[src/rtl/core_run_pkg.sv]
// core_run_pkg: shared types and constants for the core run/halt/step sequencer.
// Optional retire counter is enabled by CORE_RUN_CTRL_RETIRE_CNT_EN.
package core_run_pkg;

    typedef enum logic [1:0] {
        ST_HALTED   = 2'd0,
        ST_RUNNING  = 2'd1,
        ST_STEPPING = 2'd2
    } run_state_t;

    typedef enum logic [1:0] {
        OP_HALT = 2'b00,
        OP_RUN  = 2'b01,
        OP_STEP = 2'b10,
        OP_CLR  = 2'b11
    } cmd_op_t;

    typedef enum logic [2:0] {
        CAUSE_NONE    = 3'd0,
        CAUSE_RESET   = 3'd1,
        CAUSE_HOST    = 3'd2,
        CAUSE_BP      = 3'd3,
        CAUSE_STEP    = 3'd4,
        CAUSE_ILLEGAL = 3'd5
    } halt_cause_t;

    // aluctl code the decoder emits for an unrecognised instruction
    localparam logic [5:0] ALU_ERR = 6'b111111;

    function automatic logic is_alu_err(input logic [5:0] aluctl);
        return aluctl == ALU_ERR;
    endfunction

endpackage

[src/rtl/core_bp_match.sv]
// core_bp_match: PC breakpoint comparator with a one-shot skip so that
// resuming from a breakpoint PC executes that instruction once.
module core_bp_match
    import core_run_pkg::*;
#(
    parameter int XLEN = 32
) (
    input  logic            clk,
    input  logic            rst_n,
    input  logic            bp_en,
    input  logic [XLEN-1:0] bp_addr,
    input  logic [XLEN-1:0] pc,
    input  logic            skip_set,
    input  logic            retire,
    output logic            skip_bp,
    output logic            bp_hit
);

    logic addr_eq;

    assign addr_eq = (pc == bp_addr);
    assign bp_hit  = bp_en & addr_eq & ~skip_bp;

    // a resume command outranks the retire happening in its accept cycle
    always_ff @(posedge clk or negedge rst_n) begin
        if (!rst_n) begin
            skip_bp <= 1'b0;
        end else if (skip_set) begin
            skip_bp <= 1'b1;
        end else if (retire) begin
            skip_bp <= 1'b0;
        end
    end

endmodule

[src/rtl/core_run_ctrl.sv]
// core_run_ctrl: run/halt/single-step sequencer driving the core retire enable.
// Define CORE_RUN_CTRL_RETIRE_CNT_EN to build the retired-instruction counter.
module core_run_ctrl
    import core_run_pkg::*;
#(
    parameter int XLEN     = 32,
    parameter int STEP_W   = 16,
    parameter bit BOOT_RUN = 1'b1
) (
    input  logic              clk,
    input  logic              rst_n,
    input  logic              cmd_valid,
    output logic              cmd_ready,
    input  logic [1:0]        cmd_op,
    input  logic [STEP_W-1:0] cmd_arg,
    input  logic              bp_en,
    input  logic [XLEN-1:0]   bp_addr,
    input  logic [XLEN-1:0]   pc,
    input  logic              illegal_instr,
    output logic              core_en,
    output logic              halted,
    output logic [2:0]        halt_cause,
    output logic [STEP_W-1:0] steps_left,
    output logic              cmd_ack,
    output logic [31:0]       retired_cnt
);

    localparam run_state_t BOOT_STATE =
        BOOT_RUN ? ST_RUNNING : ST_HALTED;
    localparam halt_cause_t BOOT_CAUSE =
        BOOT_RUN ? CAUSE_NONE : CAUSE_RESET;
    localparam logic [STEP_W-1:0] STEP_ONE =
        {{(STEP_W-1){1'b0}}, 1'b1};

    run_state_t        state;
    run_state_t        state_nx;
    halt_cause_t       cause;
    halt_cause_t       cause_nx;
    logic [STEP_W-1:0] steps;
    logic [STEP_W-1:0] steps_nx;
    logic [STEP_W-1:0] step_load;
    logic              ack;
    logic              accept;
    logic              active;
    logic              stop;
    logic              retire;
    logic              last_step;
    logic              skip_set;
    logic              skip_bp;
    logic              bp_hit;
    logic              op_halt;
    logic              op_run;
    logic              op_step;
    logic              op_clr;

    assign op_halt = (cmd_op == OP_HALT);
    assign op_run  = (cmd_op == OP_RUN);
    assign op_step = (cmd_op == OP_STEP);
    assign op_clr  = (cmd_op == OP_CLR);

    assign cmd_ready = ~ack;
    assign accept    = cmd_valid & cmd_ready;
    assign skip_set  = accept & (op_run | op_step);

    assign active    = (state != ST_HALTED);
    assign stop      = illegal_instr | bp_hit;
    assign retire    = active & ~stop;
    // a cleared counter while stepping still finishes on the next retire
    assign last_step = (state == ST_STEPPING) & (steps <= STEP_ONE);
    assign step_load = (cmd_arg == '0) ? STEP_ONE : cmd_arg;

    core_bp_match #(
        .XLEN (XLEN)
    ) u_bp (
        .clk      (clk),
        .rst_n    (rst_n),
        .bp_en    (bp_en),
        .bp_addr  (bp_addr),
        .pc       (pc),
        .skip_set (skip_set),
        .retire   (retire),
        .skip_bp  (skip_bp),
        .bp_hit   (bp_hit)
    );

    always_ff @(posedge clk or negedge rst_n) begin
        if (!rst_n) begin
            state <= BOOT_STATE;
        end else begin
            state <= state_nx;
        end
    end

    // an accepted command overrides any stop seen in its accept cycle
    always_comb begin
        state_nx = state;
        if (active & stop) begin
            state_nx = ST_HALTED;
        end else if (retire & last_step) begin
            state_nx = ST_HALTED;
        end
        if (accept) begin
            unique case (1'b1)
                op_halt: state_nx = ST_HALTED;
                op_run:  state_nx = ST_RUNNING;
                op_step: state_nx = ST_STEPPING;
                op_clr:  state_nx = state_nx;
            endcase
        end
    end

    always_comb begin
        core_en = rst_n & retire;
        halted  = (state == ST_HALTED);
    end

    always_comb begin
        cause_nx = cause;
        steps_nx = steps;
        if (active & stop) begin
            cause_nx = illegal_instr ? CAUSE_ILLEGAL : CAUSE_BP;
        end else if (retire & (state == ST_STEPPING)) begin
            if (last_step) begin
                cause_nx = CAUSE_STEP;
                steps_nx = '0;
            end else begin
                steps_nx = steps - STEP_ONE;
            end
        end
        if (accept) begin
            unique case (1'b1)
                op_halt: begin
                    cause_nx = CAUSE_HOST;
                end
                op_run: begin
                    cause_nx = CAUSE_NONE;
                end
                op_step: begin
                    cause_nx = CAUSE_NONE;
                    steps_nx = step_load;
                end
                op_clr: begin
                    cause_nx = CAUSE_NONE;
                    steps_nx = '0;
                end
            endcase
        end
    end

    always_ff @(posedge clk or negedge rst_n) begin
        if (!rst_n) begin
            cause <= BOOT_CAUSE;
            steps <= '0;
            ack   <= 1'b0;
        end else begin
            cause <= cause_nx;
            steps <= steps_nx;
            ack   <= accept;
        end
    end

    assign halt_cause = cause;
    assign steps_left = steps;
    assign cmd_ack    = ack;

`ifdef CORE_RUN_CTRL_RETIRE_CNT_EN
    logic [31:0] cnt;

    always_ff @(posedge clk or negedge rst_n) begin
        if (!rst_n) begin
            cnt <= '0;
        end else if (accept & op_clr) begin
            cnt <= '0;
        end else if (retire) begin
            cnt <= cnt + 32'd1;
        end
    end

    assign retired_cnt = cnt;
`else
    assign retired_cnt = '0;
`endif

endmodule

[config.mk]
export PLATFORM = ihp-sg13g2
export DESIGN_NAME = core_run_ctrl
export DESIGN_NICKNAME = d
export VERILOG_FILES = /design/src/rtl/core_run_pkg.sv /design/src/rtl/core_bp_match.sv /design/src/rtl/core_run_ctrl.sv
export SDC_FILE = /design/constraint.sdc
export NUM_CORES = 1
export LEC_CHECK = 0
export BUFFER_PORTS_ARGS = -buffer_cell sg13g2_buf_4
export CORE_MARGIN = 25
export CORE_UTILIZATION = 45
export CTS_CLUSTER_DIAMETER = 30
export DETAILED_ROUTE_END_ITERATION = 16
export GPL_TIMING_DRIVEN = 0
export PLACE_DENSITY = 0.82
export SLEW_MARGIN = 20
export SYNTH_ARGS = -nofsm -noshare
export SYNTH_HDL_FRONTEND = slang
export SYNTH_SLANG_ARGS = --single-unit
[constraint.sdc]
create_clock -name clk -period 1.5 [get_ports clk]
set_input_delay 0.15 -clock clk [delete_from_list [all_inputs] [get_ports clk]]
set_output_delay 0.15 -clock clk [all_outputs]
set_load 0.01 [all_outputs]
==> metrics.cfg, run 1 <==
[run_status]
outcome = finished clean

[synth]
ys_warn_count = 1
syn_area_um2 = 3500
yosysUniqueCellTypes = 30
avgSynthCellArea_um2 = 13.2
yosys.area.top_type = dfrbpq_1
synth_area_leaders = dfrbpq_1 32%, xor2_1 12%, buf_1 7.3%
synthFlopType = dfrbpq_1
synthMostInstantiatedCell = buf_1
synth_cells = 266
synth_top_area_share = 0.322
synthTopCellsByCount = 35 x buf_1, 30 x nand2_1, 28 x xor2_1
ys_seq_elements = 23
yosysSeqAreaShare = 0.322

[place]
hpwl_mm = 10.7
port_buffers = 109
place_congestion = 0.552
place_area_um2 = 5390

[finish]
final_area_um2 = 5550
nNetsFinal = 515
syn2layout_area_growth_pct = 58.5
fillCellCount = 373
diodes = 0
layout-drive-gt1-share = 0.319

[worst_hold_path]
hold_path_class = input port to flop
hold_depth = 3

[setup_path]
path_cells = or4_1, or4_1, or2_1, buf_4, buf_4, buf_4, o21ai_1, a21oi_1, a21o_1
r2r_cells = 9
cp_max_fo = 8
worst-setup-path-type = flop to flop
critPathMostFrequentCell = buf_4
end_kind = flop
arrival_ns = 1.50
crit_required_ns = 1.59
critPathLaunchType = flop
crit_slowest_cell = or4_1
worst_path_largest_cell_delay_ns = 0.24
ff2ff_setup_slack_ns = 0.08

[die]
core-area_um2 = 7260
core.rowCount = 22
n_tap_cell = 0
die_w_um = 138
initial_core_util = 0.482
dieArea_um2 = 19100
die_h_um = 138
io_pins = 142

[sta]
fin_crit_sh = 0.944
drv_fanout = 0
fin_crit_ns = 1.42
finalClockSkew_ns = 0.00421
setup_violations = 0
slew_headroom = 0.845
worstMarginPinSlew_ns = 0.389
fmaxAchievable_mhz = 706
hold_viol_final = 0
rsz0062_at_grt = no
slew_viol_final = 0

[routing]
wl_per_cell_um = 28.6
ant_nets = 0
drt-total-wl_mm = 12.2
vias_per_cell = 5.43
drc = 0
drt_iter0_drc = 131
vias = 2319
firstDrtPassIters = 4

[clocking]
holdBufCountCts = 0
cts_buffers = 5
cts.clk_slew.worst_paths_ns = 0.05
cts_max_path_buffers = 2
cts_max_level = 2
cts_root_buffer = buf_4
cts_sinks = 23
cts_tree = built
clock_latency_ns = 0.19

[grt]
grt_max_degree = 9
first_global_vias = 2357
grt_overflow_total = 0
antenna_found_initial = 0
grt.total_usage = 0.0845
grt_pass1_wl_mm = 18.0

[pwr]
power_density_nw_per_um2 = 374
p_leak_nw = 145
power_mw = 2.08
irDropWorstVdd_mv = 6.06

[run]
max_cap_viol_count = 0

[kinds of logic (layout without fill, tap and decap cells)]
family,Yosys count,count (layout),synth area share
flops,23,23,0.322
simple gates,119,119,0.314
other cells,1,32,0.00207
buf+inv,48,178,0.104
compound gates,43,43,0.126
xor+xnor,32,32,0.133
[timing repair]
action,4_1_cts,5_1_grt
pin swaps,1,3
gates resized for setup,4,11
endpoints found under the setup margin,10,16
setup buffers,1,3
[path summary, 6_finish.rpt]
kind / start / to
max: steps_left[10] / steps_left[15]
min: cmd_arg[6] / steps_left[6]
max reg2reg: steps_left[10] / steps_left[15]
min reg2reg: halt_cause[0] / halt_cause[0]
max in group asynchronous: rst_n / steps_left[14]
min in group asynchronous: rst_n / steps_left[4]
[registers in the layout (all words and copies together) (netlist names)]
signal / flops
u_bp.skip_bp: 1
cmd_ack: 1
steps_left: 16
state: 2
halt_cause: 3
[report_power, final]
part	total, mW	switching [mW]	internal [mW]
Sequential	1.06	0.0834	0.981
Combinational	0.746	0.340	0.406
Clock	0.265	0.140	0.125
Total	2.08	0.563	1.51
[per-layer routing]
metal,GRT usage,vias up,share of wire,routed length (um)
Metal5,0,-,0,0
Metal4,0.000936,0,0.030,372
Metal3,0.129,63,0.42,5150
Metal2,0.218,1053,0.55,6700
Metal1,-,1203,-,-
[layout make-up]
type | count | area [um^2] | area share
multi-input cells | 194 | 2040 | 0.367
clock inverters | 1 | 5.44 | 0.000980
plain buffers | 42 | 328 | 0.0592
flip-flops and latches | 23 | 1130 | 0.203
clock buffers | 5 | 72.6 | 0.0131
inverters | 6 | 34.5 | 0.00621
repair buffers | 124 | 1710 | 0.308
tie cells | 32 | 232 | 0.0418
[layout by cell type, fill, tap and decap left out, types with 10 or more instances in the layout]
cell type	count
buf_4	118
buf_1	44
nor2_1	14
nand2_1	29
a22oi_1	10
nor4_1	13
xor2_1	28
tielo	32
dfrbpq_1	22
o21ai_1	17
[worst max-delay path: cells and delay by family (launching register included)]
kind | cells | cell delay, ns
buffers and inverters | 3 | 0.29
AOI/OAI and AO/OA | 3 | 0.24
DFF | 1 | 0.21
and+or+nand+nor | 3 | 0.56
[metrics by stage]
step	TNS [ns]	cells	setup WS, ns	hold WS (ns)	util
global placement	0	406	0.00322	0.295	0.731
floorplan	0	297	0.221	0.246	-
CTS	0	424	0.0364	0.112	0.755
detailed placement	-1.30	417	-0.116	0.304	0.742
global route	0	427	0.0181	0.113	0.764
finish	0	427	0.0846	0.122	0.764
Power figures use the tool's default switching activity.
==> run 2: changes to the inputs <==
PLACE_DENSITY = default   (was 0.82)
PLACE_DENSITY_LB_ADDON = 0.12   (was default)
==> metrics.cfg, run 2 (synthesis gave the netlist of run 1 again) <==
[die]
n_tap_cell = 0  ; unchanged
die_w_um = 138  ; unchanged
core-area_um2 = 7260  ; unchanged
dieArea_um2 = 19100  ; unchanged
io_pins = 142  ; unchanged
core.rowCount = 22  ; unchanged
die_h_um = 138  ; unchanged
initial_core_util = 0.482  ; unchanged

[sta]
fin_crit_ns = 1.44  ; +0.0198 ns
hold_viol_final = 0  ; unchanged
finalClockSkew_ns = 0.00408  ; -0.000126 ns
setup_violations = 0  ; unchanged
worstMarginPinSlew_ns = 0.341  ; -0.0480 ns
drv_fanout = 0  ; unchanged
fin_crit_sh = 0.957  ; +0.0132
slew_viol_final = 0  ; unchanged
fmaxAchievable_mhz = 697  ; -1.4%
slew_headroom = 0.864  ; +0.0192

[setup_path]
worst-setup-path-type = flop to flop
crit_required_ns = 1.55  ; -0.04 ns
worst_path_largest_cell_delay_ns = 0.24  ; about the same
end_kind = flop
critPathLaunchType = flop
cp_max_fo = 8  ; unchanged
path_cells = or4_1, or4_1, nor2_1, buf_2, buf_1, nor2_1, a22oi_1, a22oi_1
arrival_ns = 1.49  ; about the same
crit_slowest_cell = or4_1

[pwr]
irDropWorstVdd_mv = 5.12  ; -15%
power_mw = 2.08  ; +0.43%
p_leak_nw = 146  ; +1.1%
power_density_nw_per_um2 = 374  ; about the same

[finish]
layout_commonest_cell = buf_4
largest_reg_flops = 16  ; unchanged
diodes = 0  ; unchanged
most-common-layout-cells = 118 x buf_4, 47 x buf_1, 32 x tielo, 29 x nand2_1, 28 x xor2_1
syn2layout_area_growth_pct = 59.2
nNetsFinal = 518  ; +0.58%
layout-drive-gt1-share = 0.316  ; -0.00222
final_area_um2 = 5580  ; +0.49%

[grt]
antenna_found_initial = 0  ; unchanged
first_global_vias = 2352  ; -0.21%
grt_max_degree = 9  ; unchanged
grt_overflow_total = 0  ; unchanged
grt.total_usage = 0.0822  ; -0.00231
grt_pass1_wl_mm = 17.5  ; -2.6%

[place]
place_area_um2 = 5390  ; unchanged
place_congestion = 0.572  ; +3.7%
port_buffers = 109  ; unchanged
hpwl_mm = 10.6  ; -1.1%

[clocking]
cts_root_buffer = buf_4
cts_max_path_buffers = 2  ; unchanged
clock_latency_ns = 0.19  ; about the same
cts_tree = built
cts_max_level = 2  ; unchanged
cts_buffers = 5  ; unchanged
cts_sinks = 23  ; unchanged
holdBufCountCts = 0  ; unchanged
cts.clk_slew.worst_paths_ns = 0.05  ; about the same

[routing]
drt_iter0_drc = 118  ; -9.9%
ant_nets = 0  ; unchanged
vias_per_cell = 5.53  ; +1.7%
drc = 0  ; unchanged
vias = 2376  ; +2.5%
firstDrtPassIters = 4  ; unchanged
drt-total-wl_mm = 12.1  ; -1.2%
wl_per_cell_um = 28.1  ; -1.9%

[worst_hold_path]
hold_path_class = input port to flop

[run]
max_cap_viol_count = 0  ; unchanged

[run_status]
outcome = finished clean

==> run 2: timing repair <==
action / in CTS / in global routing
setup endpoints to repair: 9 / 15
pin swaps: 1 / 3
gates resized for setup: 4 / 10
setup buffers: 0 / 7
==> run 2: final timing paths <==
| check | slack, ns | endpoint | start | cells after the start |
|---|---|---|---|---|
| worst min register to register | 0.32 | halt_cause[0] | halt_cause[0] | 2 |
| min in group asynchronous | 0.15 | steps_left[7] | rst_n | 1 |
| worst max register to register | 0.06 | steps_left[7] | steps_left[10] | 8 |
| worst min-delay path | 0.13 | steps_left[5] | cmd_arg[5] | 3 |
| worst max-delay path | 0.06 | steps_left[7] | steps_left[10] | 8 |
| max in group asynchronous | 0.61 | state[0] | rst_n | 4 |
==> run 2: per-stage QoR <==
stage | hold WS, ns | utilization | setup slack [ns] | TNS (ns) | instances
2_1_floorplan | 0.246 | - | 0.221 | 0 | 297
3_3_place_gp | 0.298 | 0.731 | 0.0436 | 0 | 406
3_5_place_dp | 0.307 | 0.742 | -0.128 | -1.13 | 417
4_1_cts | 0.123 | 0.754 | 0.0120 | 0 | 423
5_1_grt | 0.127 | 0.768 | -0.00673 | -0.00673 | 430
6_report | 0.127 | 0.768 | 0.0648 | 0 | 430
==> run 2: metal layers <==
layer	track usage	routed length [um]	up-vias
Metal1	-	-	1211
Metal2	0.210	6500	1068
Metal3	0.128	5180	95
Metal4	0	394	2
Metal5	0	3	-
==> run 2: power breakdown <==
group / total (mW) / switching, mW / internal (mW)
clock network: 0.261 / 0.136 / 0.125
registers: 1.06 / 0.0837 / 0.981
logic: 0.759 / 0.347 / 0.411
==> run 2: cell type report <==
type	instances	area, um^2
clock inverter	1	5.44
inverter	6	34.5
fill	365	1690
sequential	23	1130
buffer	42	328
clock buffer	5	72.6
timing repair buffer	127	1730
multi-input combinational	194	2040
tie	32	232
==> run 2: worst max-delay path: cells and delay by family, from the launching register on <==
family                 cells  cell delay (ns)
AOI/OAI and AO/OA          2             0.19
DFF                        1             0.20
and+or+nand+nor            4             0.63
buffers and inverters      2             0.29
==> run 3: changes to the inputs <==
CORE_UTILIZATION = 46   (was 45)
CTS_BUF_LIST = sg13g2_buf_4 sg13g2_buf_8   (was default)
HOLD_SLACK_MARGIN = 0.03   (was default)
==> metrics.cfg, run 3 (synthesis gave the netlist of run 1 again) <==
[setup_path]
end_kind = flop
critPathMostFrequentCell = a22oi_1
arrival_ns = 1.49  ; about the same
critPathLaunchType = flop
crit_slowest_cell = dfrbpq_1
worst_path_largest_cell_delay_ns = 0.19  ; -0.05 ns
cp_max_fo = 8  ; unchanged
path_cells = nor4_1, nand4_1, nor3_2, nor2_1, buf_2, buf_1, a22oi_1, a22oi_1
crit_required_ns = 1.56  ; about the same
worst-setup-path-type = flop to flop

[finish]
largest_reg_flops = 16  ; unchanged
diodes = 0  ; unchanged
post-route-util = 0.772  ; +0.00373
most-common-layout-cells = 118 x buf_4, 45 x buf_1, 32 x tielo, 28 x xor2_1, 28 x nand2_1
syn2layout_area_growth_pct = 58.3
nNetsFinal = 515  ; -0.58%
layout-drive-gt1-share = 0.311  ; -0.00480
final_area_um2 = 5540  ; -0.62%
layout_commonest_cell = buf_4

[routing]
wl_per_cell_um = 28.2  ; +0.26%
firstDrtPassIters = 4  ; unchanged
ant_nets = 0  ; unchanged
drc = 0  ; unchanged
drt_iter0_drc = 114  ; -3.4%
drt-total-wl_mm = 12.0  ; -0.44%
vias = 2354  ; -0.93%
vias_per_cell = 5.51  ; -0.23%

[die]
core-area_um2 = 7190  ; -1.1%
dieArea_um2 = 18800  ; -1.4%
initial_core_util = 0.488  ; +0.00536
n_tap_cell = 0  ; unchanged
core.rowCount = 22  ; unchanged
io_pins = 142  ; unchanged
die_w_um = 137  ; -0.70%
die_h_um = 137  ; -0.70%

[sta]
setup_violations = 0  ; unchanged
fmaxAchievable_mhz = 700  ; +0.51%
tns_ns = 0  ; unchanged
whs_ns = 0.120  ; -0.00699 ns
fin_crit_sh = 0.952  ; -0.00488
hold_viol_final = 0  ; unchanged
worstMarginPinSlew_ns = 0.404  ; +0.0633 ns
rsz0062_at_grt = yes
drv_fanout = 0  ; unchanged
slew_headroom = 0.839  ; -0.0252
finalClockSkew_ns = 0.00854  ; +0.00445 ns
timing.final.ws_setup_ns = 0.0721  ; +0.00732 ns
slew_viol_final = 0  ; unchanged
fin_crit_ns = 1.43  ; -0.00732 ns

[pwr]
internal_power_mw = 1.51  ; -0.65%
power.switching_uw = 557  ; -1.8%
p_leak_nw = 148  ; +0.98%
comb_power_share = 0.358  ; -0.006
p_seq_frac = 0.515  ; +0.004
irDropWorstVdd_mv = 4.49  ; -12%
switching_share = 0.270  ; -0.00236
clkPwrFrac = 0.127  ; +0.002
power_density_nw_per_um2 = 372  ; -0.35%

[worst_hold_path]
hold_path_class = input port to flop

[grt]
grt_max_degree = 9  ; unchanged
antenna_found_initial = 0  ; unchanged
grt_overflow_total = 0  ; unchanged
grt_pass1_wl_mm = 17.9  ; +2.1%
first_global_vias = 2377  ; +1.1%
grt.total_usage = 0.0850  ; +0.00284

[clocking]
cts.clk_slew.worst_paths_ns = 0.05  ; about the same
cts_sinks = 23  ; unchanged
cts_max_path_buffers = 2  ; unchanged
cts_tree = built
cts_root_buffer = buf_4
holdBufCountCts = 0  ; unchanged
clock_latency_ns = 0.20  ; about the same
cts_max_level = 2  ; unchanged
cts_buffers = 5  ; unchanged

[place]
port_buffers = 109  ; unchanged
place_area_um2 = 5390  ; unchanged
hpwl_mm = 10.6  ; -0.40%
place_congestion = 0.581  ; +1.5%
dpl_worst_slack_ns = -0.118  ; +0.0105 ns

[run_status]
outcome = finished clean

[run]
max_cap_viol_count = 0  ; unchanged

## run 3: path summary, 6_finish.rpt
check | start | to | slack [ns] | cells after the start
max in group asynchronous | rst_n | halt_cause[1] | 0.61 | 4
setup reg to reg | u_bp.skip_bp | steps_left[7] | 0.07 | 8
setup / recovery | u_bp.skip_bp | steps_left[7] | 0.07 | 8
hold / removal | cmd_arg[5] | steps_left[5] | 0.12 | 3
min in group asynchronous | rst_n | steps_left[7] | 0.14 | 1
hold reg to reg | halt_cause[0] | halt_cause[0] | 0.32 | 2
## run 3: stage by stage
step,power (mW),instances
floorplan,1.40,297
global placement,1.76,406
detailed placement,1.78,417
CTS,2.04,423
global route,2.18,427
finish,2.06,427
## run 3: layout make-up
| class | instances | area, um^2 |
|---|---|---|
| clock buffers | 5 | 72.6 |
| tie cells | 32 | 232 |
| repair buffers | 124 | 1710 |
| fillers | 331 | 1640 |
| clock inverters | 1 | 5.44 |
| plain buffers | 42 | 328 |
| flip-flops and latches | 23 | 1130 |
| inverters | 6 | 34.5 |
| multi-input cells | 194 | 2030 |
## run 3: critical path: cells and delay by family (launching register included)
| kind | cells | cell delay (ns) |
|---|---|---|
| AND/OR/NAND/NOR | 4 | 0.61 |
| flip-flops | 1 | 0.19 |
| buffers and inverters | 2 | 0.26 |
| AO/OA/AOI/OAI | 2 | 0.24 |
## run 3: power by group through the flow
stage	sequential, mW	clock (mW)	combinational, mW
finish	1.06	0.262	0.740
global route	1.07	0.297	0.813
CTS	1.06	0.267	0.717
detailed placement	1.07	0	0.712
global placement	1.07	0	0.692
floorplan	1.07	0	0.334
## run 3: timing repair
action	CTS	global route
setup buffers	0	4
pin swaps	1	2
resized for setup	3	9
endpoints found under the setup margin	9	16
endpoints found under the hold margin	0	0
## run 3: metal layers
layer	wire [um]	part of all wire	GRT usage
Metal5	27	0.0022	0
Metal4	366	0.030	0.000236
Metal3	4990	0.41	0.126
Metal2	6640	0.55	0.225
